--- src/rtl/jpeg_zigzag_rle_pkg.sv ---
// Shared definitions for the JPEG zigzag scanner / AC run-length symbolizer.
// Holds the zigzag-to-raster table, the FSM state type and the symbol constants.
package jpeg_pkg;

    localparam int COEF_WIDTH  = 12;
    localparam int BLOCK_DEPTH = 64;

    localparam logic [3:0] ZRL_RUN = 4'd15;

    // Entry k is the raster position visited at zigzag step k.
    localparam logic [5:0] ZIGZAG_TO_RASTER [0:63] = '{
        6'd0,  6'd1,  6'd8,  6'd16, 6'd9,  6'd2,  6'd3,  6'd10,
        6'd17, 6'd24, 6'd32, 6'd25, 6'd18, 6'd11, 6'd4,  6'd5,
        6'd12, 6'd19, 6'd26, 6'd33, 6'd40, 6'd48, 6'd41, 6'd34,
        6'd27, 6'd20, 6'd13, 6'd6,  6'd7,  6'd14, 6'd21, 6'd28,
        6'd35, 6'd42, 6'd49, 6'd56, 6'd57, 6'd50, 6'd43, 6'd36,
        6'd29, 6'd22, 6'd15, 6'd23, 6'd30, 6'd37, 6'd44, 6'd51,
        6'd58, 6'd59, 6'd52, 6'd45, 6'd38, 6'd31, 6'd39, 6'd46,
        6'd53, 6'd60, 6'd61, 6'd54, 6'd47, 6'd55, 6'd62, 6'd63
    };

    typedef enum logic [2:0] {
        IDLE,
        DC,
        SCAN,
        EMIT,
        EOB
    } state_t;

endpackage

--- src/rtl/jpeg_zigzag_rle_if.sv ---
// Block-in / symbol-out handshake bundle for jpeg_zigzag_rle.
// The encoder core connects through the slave modport; its environment uses master.
interface jpeg_zigzag_rle_if #(
    parameter int DATA_WIDTH = 12,
    parameter int DEPTH      = 64
);
    logic                        block_valid;
    logic                        block_ready;
    logic [DATA_WIDTH*DEPTH-1:0] block_768bits;

    logic                  sym_valid;
    logic                  sym_ready;
    logic [3:0]            sym_run;
    logic [DATA_WIDTH-1:0] sym_value;
    logic                  sym_dc;
    logic                  sym_zrl;
    logic                  sym_eob;
    logic                  sym_last;

    modport slave (
        input  block_valid, block_768bits, sym_ready,
        output block_ready, sym_valid, sym_run, sym_value,
               sym_dc, sym_zrl, sym_eob, sym_last
    );

    modport master (
        output block_valid, block_768bits, sym_ready,
        input  block_ready, sym_valid, sym_run, sym_value,
               sym_dc, sym_zrl, sym_eob, sym_last
    );
endinterface

--- src/rtl/jpeg_zigzag_rle_lut.sv ---
// Combinational zigzag-step to raster-position lookup.
module jpeg_zigzag_lut
    import jpeg_pkg::*;
(
    input  logic [5:0] zigzag_idx,
    output logic [5:0] raster_idx
);

    assign raster_idx = ZIGZAG_TO_RASTER[zigzag_idx];

endmodule

--- src/rtl/jpeg_zigzag_rle.sv ---
// Zigzag scanner and AC run-length symbolizer: latches one 8x8 block and emits
// DC, (run,value), ZRL and EOB symbols over a registered valid/ready interface.
module jpeg_zigzag_rle
    import jpeg_pkg::*;
#(
    parameter int DATA_WIDTH = COEF_WIDTH,
    parameter int DEPTH      = BLOCK_DEPTH
) (
    input logic              clock,
    input logic              reset,
    jpeg_zigzag_rle_if.slave bus
);

    state_t state, state_next;

    logic [DATA_WIDTH*DEPTH-1:0] block_reg;
    logic                        load_block;

    logic [5:0]            idx, idx_next;
    logic [5:0]            zrun, zrun_next;
    logic [5:0]            raster_idx;
    logic [DATA_WIDTH-1:0] coef;
    logic                  handshake;

    logic                  sym_valid_q, sym_valid_next;
    logic [3:0]            sym_run_q, sym_run_next;
    logic [DATA_WIDTH-1:0] sym_value_q, sym_value_next;
    logic                  sym_dc_q, sym_dc_next;
    logic                  sym_zrl_q, sym_zrl_next;
    logic                  sym_eob_q, sym_eob_next;
    logic                  sym_last_q, sym_last_next;

    jpeg_zigzag_lut u_lut (
        .zigzag_idx (idx),
        .raster_idx (raster_idx)
    );

    assign coef      = block_reg[raster_idx*DATA_WIDTH +: DATA_WIDTH];
    assign handshake = sym_valid_q && bus.sym_ready;

    assign bus.block_ready = (state == IDLE) && !reset;
    assign bus.sym_valid   = sym_valid_q;
    assign bus.sym_run     = sym_run_q;
    assign bus.sym_value   = sym_value_q;
    assign bus.sym_dc      = sym_dc_q;
    assign bus.sym_zrl     = sym_zrl_q;
    assign bus.sym_eob     = sym_eob_q;
    assign bus.sym_last    = sym_last_q;

    // Symbols are built here and registered, so each one appears the cycle after
    // the state that decided it; fields clear once a symbol is consumed.
    always_comb begin
        state_next     = state;
        idx_next       = idx;
        zrun_next      = zrun;
        load_block     = 1'b0;
        sym_valid_next = sym_valid_q;
        sym_run_next   = sym_run_q;
        sym_value_next = sym_value_q;
        sym_dc_next    = sym_dc_q;
        sym_zrl_next   = sym_zrl_q;
        sym_eob_next   = sym_eob_q;
        sym_last_next  = sym_last_q;

        case (state)
            IDLE: begin
                if (bus.block_valid) begin
                    load_block     = 1'b1;
                    state_next     = DC;
                    sym_valid_next = 1'b1;
                    sym_run_next   = 4'd0;
                    sym_value_next = bus.block_768bits[DATA_WIDTH-1:0];
                    sym_dc_next    = 1'b1;
                    sym_zrl_next   = 1'b0;
                    sym_eob_next   = 1'b0;
                    sym_last_next  = 1'b0;
                end
            end

            DC: begin
                if (handshake) begin
                    state_next     = SCAN;
                    idx_next       = 6'd1;
                    zrun_next      = 6'd0;
                    sym_valid_next = 1'b0;
                    sym_value_next = '0;
                    sym_dc_next    = 1'b0;
                end
            end

            SCAN: begin
                if (coef == '0) begin
                    if (idx != 6'd63) begin
                        zrun_next = zrun + 6'd1;
                        idx_next  = idx + 6'd1;
                    end else begin
                        // Trailing zeros collapse into EOB; leftover long runs are dropped.
                        state_next     = EOB;
                        sym_valid_next = 1'b1;
                        sym_run_next   = 4'd0;
                        sym_value_next = '0;
                        sym_eob_next   = 1'b1;
                        sym_last_next  = 1'b1;
                    end
                end else if (zrun >= 6'd16) begin
                    state_next     = EMIT;
                    sym_valid_next = 1'b1;
                    sym_run_next   = ZRL_RUN;
                    sym_value_next = '0;
                    sym_zrl_next   = 1'b1;
                    sym_last_next  = 1'b0;
                end else begin
                    state_next     = EMIT;
                    sym_valid_next = 1'b1;
                    sym_run_next   = zrun[3:0];
                    sym_value_next = coef;
                    sym_zrl_next   = 1'b0;
                    sym_last_next  = (idx == 6'd63);
                end
            end

            EMIT: begin
                if (handshake) begin
                    sym_valid_next = 1'b0;
                    sym_run_next   = 4'd0;
                    sym_value_next = '0;
                    sym_zrl_next   = 1'b0;
                    sym_last_next  = 1'b0;
                    // A ZRL rescans the same coefficient with 16 fewer pending zeros.
                    if (sym_zrl_q) begin
                        zrun_next  = zrun - 6'd16;
                        state_next = SCAN;
                    end else if (sym_last_q) begin
                        zrun_next  = 6'd0;
                        idx_next   = 6'd0;
                        state_next = IDLE;
                    end else begin
                        zrun_next  = 6'd0;
                        idx_next   = idx + 6'd1;
                        state_next = SCAN;
                    end
                end
            end

            EOB: begin
                if (handshake) begin
                    state_next     = IDLE;
                    idx_next       = 6'd0;
                    zrun_next      = 6'd0;
                    sym_valid_next = 1'b0;
                    sym_eob_next   = 1'b0;
                    sym_last_next  = 1'b0;
                end
            end

            default: begin
                state_next = IDLE;
            end
        endcase
    end

    // Synchronous reset aborts any block in flight and drops the pending symbol.
    always_ff @(posedge clock) begin
        if (reset) begin
            state       <= IDLE;
            block_reg   <= '0;
            idx         <= 6'd0;
            zrun        <= 6'd0;
            sym_valid_q <= 1'b0;
            sym_run_q   <= 4'd0;
            sym_value_q <= '0;
            sym_dc_q    <= 1'b0;
            sym_zrl_q   <= 1'b0;
            sym_eob_q   <= 1'b0;
            sym_last_q  <= 1'b0;
        end else begin
            state       <= state_next;
            idx         <= idx_next;
            zrun        <= zrun_next;
            sym_valid_q <= sym_valid_next;
            sym_run_q   <= sym_run_next;
            sym_value_q <= sym_value_next;
            sym_dc_q    <= sym_dc_next;
            sym_zrl_q   <= sym_zrl_next;
            sym_eob_q   <= sym_eob_next;
            sym_last_q  <= sym_last_next;
            if (load_block) begin
                block_reg <= bus.block_768bits;
            end
        end
    end

endmodule

--- src/flat_wrapper.sv ---
// flat-port wrapper written by rule: the top's interface ports become plain ports
module jpeg_zigzag_rle_flat import jpeg_pkg::*;
#(
    parameter int DATA_WIDTH = COEF_WIDTH,
    parameter int DEPTH      = BLOCK_DEPTH
)
  (clock, reset, bus_block_valid, bus_block_768bits, bus_sym_ready, bus_block_ready, bus_sym_valid, bus_sym_run, bus_sym_value, bus_sym_dc, bus_sym_zrl, bus_sym_eob, bus_sym_last);
  jpeg_zigzag_rle_if #(.DATA_WIDTH(DATA_WIDTH), .DEPTH(DEPTH)) bus_i ();
  input logic clock;
  input logic reset;
  input wire logic [$bits(bus_i.block_valid)-1:0] bus_block_valid;
  input wire logic [$bits(bus_i.block_768bits)-1:0] bus_block_768bits;
  input wire logic [$bits(bus_i.sym_ready)-1:0] bus_sym_ready;
  output wire logic [$bits(bus_i.block_ready)-1:0] bus_block_ready;
  output wire logic [$bits(bus_i.sym_valid)-1:0] bus_sym_valid;
  output wire logic [$bits(bus_i.sym_run)-1:0] bus_sym_run;
  output wire logic [$bits(bus_i.sym_value)-1:0] bus_sym_value;
  output wire logic [$bits(bus_i.sym_dc)-1:0] bus_sym_dc;
  output wire logic [$bits(bus_i.sym_zrl)-1:0] bus_sym_zrl;
  output wire logic [$bits(bus_i.sym_eob)-1:0] bus_sym_eob;
  output wire logic [$bits(bus_i.sym_last)-1:0] bus_sym_last;
  assign bus_i.block_valid = bus_block_valid;
  assign bus_i.block_768bits = bus_block_768bits;
  assign bus_i.sym_ready = bus_sym_ready;
  assign bus_block_ready = bus_i.block_ready;
  assign bus_sym_valid = bus_i.sym_valid;
  assign bus_sym_run = bus_i.sym_run;
  assign bus_sym_value = bus_i.sym_value;
  assign bus_sym_dc = bus_i.sym_dc;
  assign bus_sym_zrl = bus_i.sym_zrl;
  assign bus_sym_eob = bus_i.sym_eob;
  assign bus_sym_last = bus_i.sym_last;
  jpeg_zigzag_rle #(.DATA_WIDTH(DATA_WIDTH), .DEPTH(DEPTH)) u_core (.clock(clock), .reset(reset), .bus(bus_i));
endmodule
--- config.mk ---
export PLATFORM = asap7
export DESIGN_NAME = jpeg_zigzag_rle_flat
export DESIGN_NICKNAME = d
export VERILOG_FILES = /design/src/rtl/jpeg_zigzag_rle_pkg.sv /design/src/rtl/jpeg_zigzag_rle_if.sv /design/src/rtl/jpeg_zigzag_rle_lut.sv /design/src/rtl/jpeg_zigzag_rle.sv /design/src/flat_wrapper.sv
export SDC_FILE = /design/constraint.sdc
export NUM_CORES = 2
export LEC_CHECK = 0
export BUFFER_PORTS_ARGS = -buffer_cell BUFx4_ASAP7_75t_R
export CORE_ASPECT_RATIO = 1.2
export CORE_UTILIZATION = 49
export CORNER = TC
export CTS_CLUSTER_DIAMETER = 8
export DETAILED_ROUTE_END_ITERATION = 16
export HOLD_SLACK_MARGIN = 8.0
export PLACE_DENSITY = 0.68
export SLEW_MARGIN = 20
export SYNTH_ARGS = -nofsm -noshare
export SYNTH_HDL_FRONTEND = slang
export SYNTH_SLANG_ARGS = --single-unit
--- constraint.sdc ---
# times in ps, capacitances in fF
create_clock -name clock -period 870 [get_ports clock]
set_input_delay 43.5 -clock clock [delete_from_list [all_inputs] [get_ports clock]]
set_output_delay 43.5 -clock clock [all_outputs]
set_load 2 [all_outputs]
Word level (Yosys, flattened, before mapping). Memory sizes are Yosys's and may differ from the RTL's. Cells that the tools add are included. W data, S select, Z words.

$add $sub $neg: 3. Multipliers: 1. $lt $le $gt $ge: 2. Equality and inequality tests: 20. Shift-type cells: 1. Muxes and demuxes: 53. Bitwise logic cells: 1. Reduce and logical (&&, ||, !) cells: 27.

Operator list (number): $shiftx A768 B11 Y12 (1); $mux W6 (13); $mux W12 (5); $pmux W12 S3 (1); $pmux W6 S4 (1); $mux W3 (7); $mux W4 (5); $reduce_and A4 Y1 (5); $ne A2 B1 Y1 const B (9); $pmux W6 S3 (1); $reduce_bool A3 Y1 (6); $pmux W3 S5 (1); $reduce_and A5 Y1 (3); $add A6 B1 Y6 const B (2); $logic_not A12 Y1 (1); $mux W1 (12); $pmux W1 S3 (4); $pmux W4 S3 (1); $mul A6 B2 Y8 const B (1); $ne A2 B2 Y1 const B (4); $ge A7 B7 Y1 const B (1); $not A6 Y7 (1); $reduce_and A7 Y1 (1); $eq A3 B2 Y1 const B (2); 17 further kinds (20).

Register bits: 804. ROM bits: 384. Input bits: 772. Output and inout bits: 22. Word-level logic and storage cells: 120. Memories kept: 1.

Memories: (name not given) (words 64, width 6, rd ports 1, clocked after memory_dff 0, write ports 0, RTL line jpeg_zigzag_rle_lut.sv:9) `assign raster_idx = ZIGZAG_TO_RASTER[zigzag_idx];`.

Longest topological paths before layout.
Word-level depth: 9. Depth in mapped cells: 20. Gate-level depth less buffers: 13.

Modules after synthesis. Synthesis repeated with hierarchy kept, for this count alone.

Cells, all modules: 4406. Area, all modules: 578.141 µm².

By module, submodules not included: jpeg_zigzag_rle (times used 1, cells an instance 4293, area each 566.695 µm², seq. area each 234.446 µm²); jpeg_zigzag_lut (times used 1, cells an instance 113, area each 11.445 µm², seq. area each 0.000 µm²).

Worst setup path before layout. Ideal clock, no wire load.

Kind: flip-flop to flip-flop. From: register u_core.idx[3]. To: register u_core.zrun[5]. Library setup time: 17.9 ps. Arrival: 586.1 ps. Required time: 852.1 ps. Slack: 266.1 ps. Stages on the path, launching flop included: 19. Path buffers: 5. Period minus slack after synthesis: 603.9 ps. Path through: DFFHQNx1 > INVx2 > BUFx3 > BUFx3 > OR4x1 > AOI21x1 > AOI211x1 > OA21x2 > BUFx2 > AO33x2 > OA33x2 > NAND3x1 > AND4x1 > AND5x2 > BUFx6f > AO21x2 > BUFx6f > AND3x1 > OA21x2.

Word-level cells in the longest chain between the ends: 9. Elaborated cells between the ends (all ways): 11. Those cells by class: mul (1); eq/ne (3); shift (1); mux (2); bitwise (1); reduce/logical (2); memory (1).

Ends and longest elaborated chain: from (decl) (RTL line jpeg_zigzag_rle.sv:19) `logic [5:0] idx, idx_next;`; from (signal assigned) (RTL line jpeg_zigzag_rle.sv:178) `idx <= idx_next;`; $not A6 Y7 (not written as such) (RTL line jpeg_zigzag_rle_lut.sv:9); $mem_v2 Z64 W6; $mux W6 (not written as such) (2 in series) (RTL line jpeg_zigzag_rle_lut.sv:9); $mul A6 B2 Y8 (RTL line jpeg_zigzag_rle.sv:38) `assign coef = block_reg[raster_idx*DATA_WIDTH +: DATA_WIDTH];`; $shiftx A768 B11 Y12 (RTL line jpeg_zigzag_rle.sv:38); $logic_not A12 Y1 (RTL line jpeg_zigzag_rle.sv:92) `if (coef == '0) begin`; $ne A2 B1 Y1 (no line); $reduce_and A5 Y1 (no line) *; to (signal assigned) (RTL line jpeg_zigzag_rle.sv:179) `zrun <= zrun_next;`; to (decl) (RTL line jpeg_zigzag_rle.sv:20) `logic [5:0] zrun, zrun_next;`.

Every way passes the cells marked *; elsewhere a longest branch is shown, timed or not. The select of a mux whose other input is x is not followed. A chain may end at the register's enable or synchronous reset.

Worst setup path after layout.
From: register u_core.idx[0]. To: register u_core.idx[4].

Word-level cells in the longest chain between the ends: 9. Elaborated cells between the ends (all ways): 18. Those cells by class: add/sub (1); mul (1); eq/ne (3); shift (1); mux (8); bitwise (1); reduce/logical (2); memory (1).

Ends and longest elaborated chain (RTL line): $not A6 Y7 (not written as such) (jpeg_zigzag_rle_lut.sv:9); $mem_v2 Z64 W6; $mux W6 (not written as such) (2 in series) (jpeg_zigzag_rle_lut.sv:9); $mul A6 B2 Y8 (jpeg_zigzag_rle.sv:38); $shiftx A768 B11 Y12 (jpeg_zigzag_rle.sv:38); $logic_not A12 Y1 (jpeg_zigzag_rle.sv:92); $ne A2 B1 Y1 (no line); $reduce_and A7 Y1 (no line).

Parallel ways exist; a longest one is shown, timed or not. The select of a mux whose other input is x is not followed.

==> out/metrics.json <==
{
  "outcome": "finished with violations",
  "violations": "max-slew violations",
  "drive_gt1_frac": 0.622,
  "detail_route.vias_per_cell": 8.22,
  "timing.critical_path.to": "u_core.idx[4]",
  "fin_nets": 7718,
  "cp_startpoint_kind": "flip-flop",
  "final-setup-viol-count": 0,
  "timing.critical_path.fanout_max": 88,
  "via_count": 60300,
  "min_period_over_period": 0.958,
  "grt_first_pass_wirelength_um": 29100,
  "crit-reg2reg-capture": "u_core.idx[4]",
  "synth.yosys.seq_area_share": 0.393,
  "maxSlewHeadroom": -0.135,
  "maxSlewViolCount": 66,
  "power_density_nw_per_um2": 5530,
  "cts_buffers": 49,
  "tritoncts_clock_tree": "done",
  "clock_tree_buffer_depth": 3,
  "asyncSetResetFlopFracSynth": 0,
  "worst-setup-path-type": "flip-flop to flip-flop",
  "postRouteAntennaNets": 0,
  "htreeDepth": 2,
  "worst_slew_pin_slew_ps": 363,
  "post_synth_inst_count": 4336,
  "synth.cell_area_um2": 596,
  "crit_start": "u_core.idx[0]",
  "die_height_um": 40.2,
  "arrival_time_of_the_worst_setup_path_ps": 929,
  "min_period_ps": 833,
  "synth.net_count": 5108,
  "grt_pass1_vias": 46100,
  "drt_iter0_markers": 2060,
  "power_total_mw": 4.68,
  "path_clk_slew_ps": 18,
  "rows": 141,
  "initial_utilization": 0.492,
  "grt-ovfl-total": 0,
  "post_cts_resize_count": 0,
  "boundaryPins": 794,
  "place.gp.congestion": 0.610,
  "numPortBuffers": 793,
  "unrepaired_setup_endpoints_after_global_routing": "false",
  "pin_count_of_the_biggest_net_entering_global_routing": 250,
  "synth.lib_cells_used.distinct": 47,
  "final-hold-violation-count": 0,
  "antennaDiodeCount": 0,
  "placeableCoreArea_um2": 1210,
  "avgRoutedWirePerCell_um": 3.07,
  "flow.area_growth_from_synthesis_pct": 41.9,
  "chipWidth_um": 33.8,
  "max_freq_mhz": 1200,
  "ir_worst_vdd_mv": 2.79,
  "dominantRegCellSynth": "DFFHQNx1_ASAP7_75t_R",
  "postCtsSetupRepairBufs": 0,
  "synth-warning-count": 1,
  "timing.hold.worst.class": "input port to flip-flop",
  "ctsRootBufferMaster": "BUFx8_ASAP7_75t_R",
  "fin_skew_ps": 16.3,
  "die-area_um2": 1360,
  "clkSinkCount": 804,
  "total_of_max_cap_violations": 0,
  "setup_total_negative_slack_ps": 0,
  "syn-mean-instance-area_um2": 0.138,
  "clock_latency_ps": 112,
  "critPathRequiredTime_ps": 966,
  "detailedPlacementHpwl_um": 13900,
  "reg2reg_launch_point": "u_core.idx[0]",
  "routed_wl_um": 22600,
  "drt_pre_antenna_iters": 8,
  "globalRouteTotalUtil": 0.173,
  "largest_register_ff_count": 768,
  "r2r_slack_ps": 37,
  "endpoint_kind": "flip-flop",
  "rr_worst_depth": 15,
  "ys_seq_elements": 804,
  "route.detailed.drc": 0,
  "leakage_nw": 780
}
-- area by class of cell --
class                           count  area [µm²]
Clock buffer                       69        19.0
Multi-Input combinational cell   2953         319
Tap cell                          353        10.3
Sequential cell                   804         234
Clock inverter                     19        4.21
Inverter                           45        2.07
Fill cell                        5217         365
Timing Repair Buffer             3093         257
-- cell usage in the layout (no fill, tap or decap), drive strengths merged, types with 17 or more instances in the layout --
cell       n
BUF     3162
NAND2    925
OA211    884
DFFHQN   804
AND4     305
AO21     167
AO221    110
OR4       69
AND2      55
INV       55
OA31      50
OA21      44
AO33      42
OAI21     35
OR3       35
AOI211    25
NOR2      25
AND3      22
AOI21     21
OA33      21
AO32      19
OA22      17
-- critical path, stage by stage, from the launching register on --
cell and delay [ps]:
DFFHQNx1_ASAP7_75t_R 107, INVx2_ASAP7_75t_R 63, OR4x1_ASAP7_75t_R 49, AND4x1_ASAP7_75t_R 36, BUFx10_ASAP7_75t_R 41, BUFx24_ASAP7_75t_R 46
AND4x1_ASAP7_75t_R 45, OR4x1_ASAP7_75t_R 37, AO33x2_ASAP7_75t_R 48, OA31x2_ASAP7_75t_R 31, OA33x2_ASAP7_75t_R 45, AND4x1_ASAP7_75t_R 22
AND5x2_ASAP7_75t_R 45, AO21x2_ASAP7_75t_R 59, AND2x2_ASAP7_75t_R 42, AO32x1_ASAP7_75t_R 33
-- per-layer routing --
layer	wire length [µm]	vias up	track usage	share of wire
M1	-	21500	-	-
M2	7340	31900	0.413	0.33
M3	10700	6215	0.325	0.47
M4	3830	625	0.0804	0.17
M5	685	6	0.0331	0.030
M6	2	4	0	0.000089
M7	1	-	0	0.000044
-- cell usage after synthesis, types with 3 or more instances --
library cell | count | share of area
BUFx3_ASAP7_75t_R | 34 | 0.0050
INVx1_ASAP7_75t_R | 41 | 0.0030
AND3x1_ASAP7_75t_R | 21 | 0.0031
AO21x1_ASAP7_75t_R | 164 | 0.024
AOI211x1_ASAP7_75t_R | 25 | 0.0073
BUFx2_ASAP7_75t_R | 481 | 0.059
AO221x1_ASAP7_75t_R | 110 | 0.027
AOI21x1_ASAP7_75t_R | 21 | 0.0041
NAND2x1_ASAP7_75t_R | 924 | 0.14
AO31x2_ASAP7_75t_R | 11 | 0.0043
OA33x2_ASAP7_75t_R | 21 | 0.0051
BUFx6f_ASAP7_75t_R | 15 | 0.0037
NAND3x1_ASAP7_75t_R | 5 | 0.0013
BUFx4f_ASAP7_75t_R | 4 | 0.00078
AND2x2_ASAP7_75t_R | 55 | 0.0081
OR4x1_ASAP7_75t_R | 69 | 0.012
AO211x2_ASAP7_75t_R | 3 | 0.0012
AO22x1_ASAP7_75t_R | 4 | 0.00088
AND4x1_ASAP7_75t_R | 305 | 0.052
NOR3x1_ASAP7_75t_R | 6 | 0.0016
NOR2x1_ASAP7_75t_R | 25 | 0.0037
AOI221x1_ASAP7_75t_R | 15 | 0.0051
OA222x2_ASAP7_75t_R | 3 | 0.00088
OA31x2_ASAP7_75t_R | 50 | 0.018
OA211x2_ASAP7_75t_R | 884 | 0.17
OA22x2_ASAP7_75t_R | 17 | 0.0042
AND5x1_ASAP7_75t_R | 4 | 0.00078
INVx2_ASAP7_75t_R | 4 | 0.00039
AO21x2_ASAP7_75t_R | 3 | 0.00051
AO32x1_ASAP7_75t_R | 19 | 0.0037
OR3x1_ASAP7_75t_R | 35 | 0.0051
OR2x2_ASAP7_75t_R | 14 | 0.0021
OAI21x1_ASAP7_75t_R | 35 | 0.0068
AOI22x1_ASAP7_75t_R | 3 | 0.00073
AO222x2_ASAP7_75t_R | 4 | 0.0012
AO33x2_ASAP7_75t_R | 42 | 0.010
OA21x2_ASAP7_75t_R | 44 | 0.0075
DFFHQNx1_ASAP7_75t_R | 804 | 0.39
-- metrics by stage --
step                      cell area, µm²  utilization  hold slack [ps]  cells  setup WS [ps]
after floorplan                      596            -             62.9   4336            266
after global placement               655        0.541             64.6   5015           77.7
after detailed placement             655        0.541             64.7   5015           70.7
after CTS                            753        0.622            -31.1   6124           71.7
after global routing                 846        0.699             6.64   7336           25.2
final                                846        0.699             13.3   7336           37.0
-- worst min path at each step --
stage | start | endpoint | slack (ps) | depth (start not counted)
final | bus_block_768bits[74] | u_core.block_reg[74] | 13 | 4
after global routing | bus_block_768bits[3] | u_core.bus.sym_value[3] | 7 | 4
after detailed placement | u_core.bus.sym_run[3] | u_core.bus.sym_run[3] | 65 | 2
after floorplan | bus_block_768bits[590] | u_core.block_reg[590] | 63 | 1
after CTS | bus_block_768bits[119] | u_core.block_reg[119] | -31 | 2
after global placement | u_core.bus.sym_run[3] | u_core.bus.sym_run[3] | 65 | 2
-- cells by family after synthesis --
logic type                 Yosys count  share of synthesized area
AOI/OAI and AO/OA                 1481                      0.307
and+or+nand+nor                   1469                      0.227
buffers and inverters              579                     0.0716
xor gates and xnor gates             2                   0.000562
adders and majority gates            1                   0.000220
DFF                                804                      0.393
-- report_power, final --
part	switching, mW	total (mW)	internal, mW	leakage, nW
Combinational	0.925	2.04	1.12	565
Clock	0.442	0.921	0.479	33.2
Sequential	0.204	1.72	1.52	181
Total	1.57	4.68	3.11	780
-- repair_timing --
action,in CTS,in global routing
hold endpoints to repair,791,442
setup endpoints to repair,0,0
hold buffers,1021,1196
No activity file was read; power rests on OpenSTA's default activity.
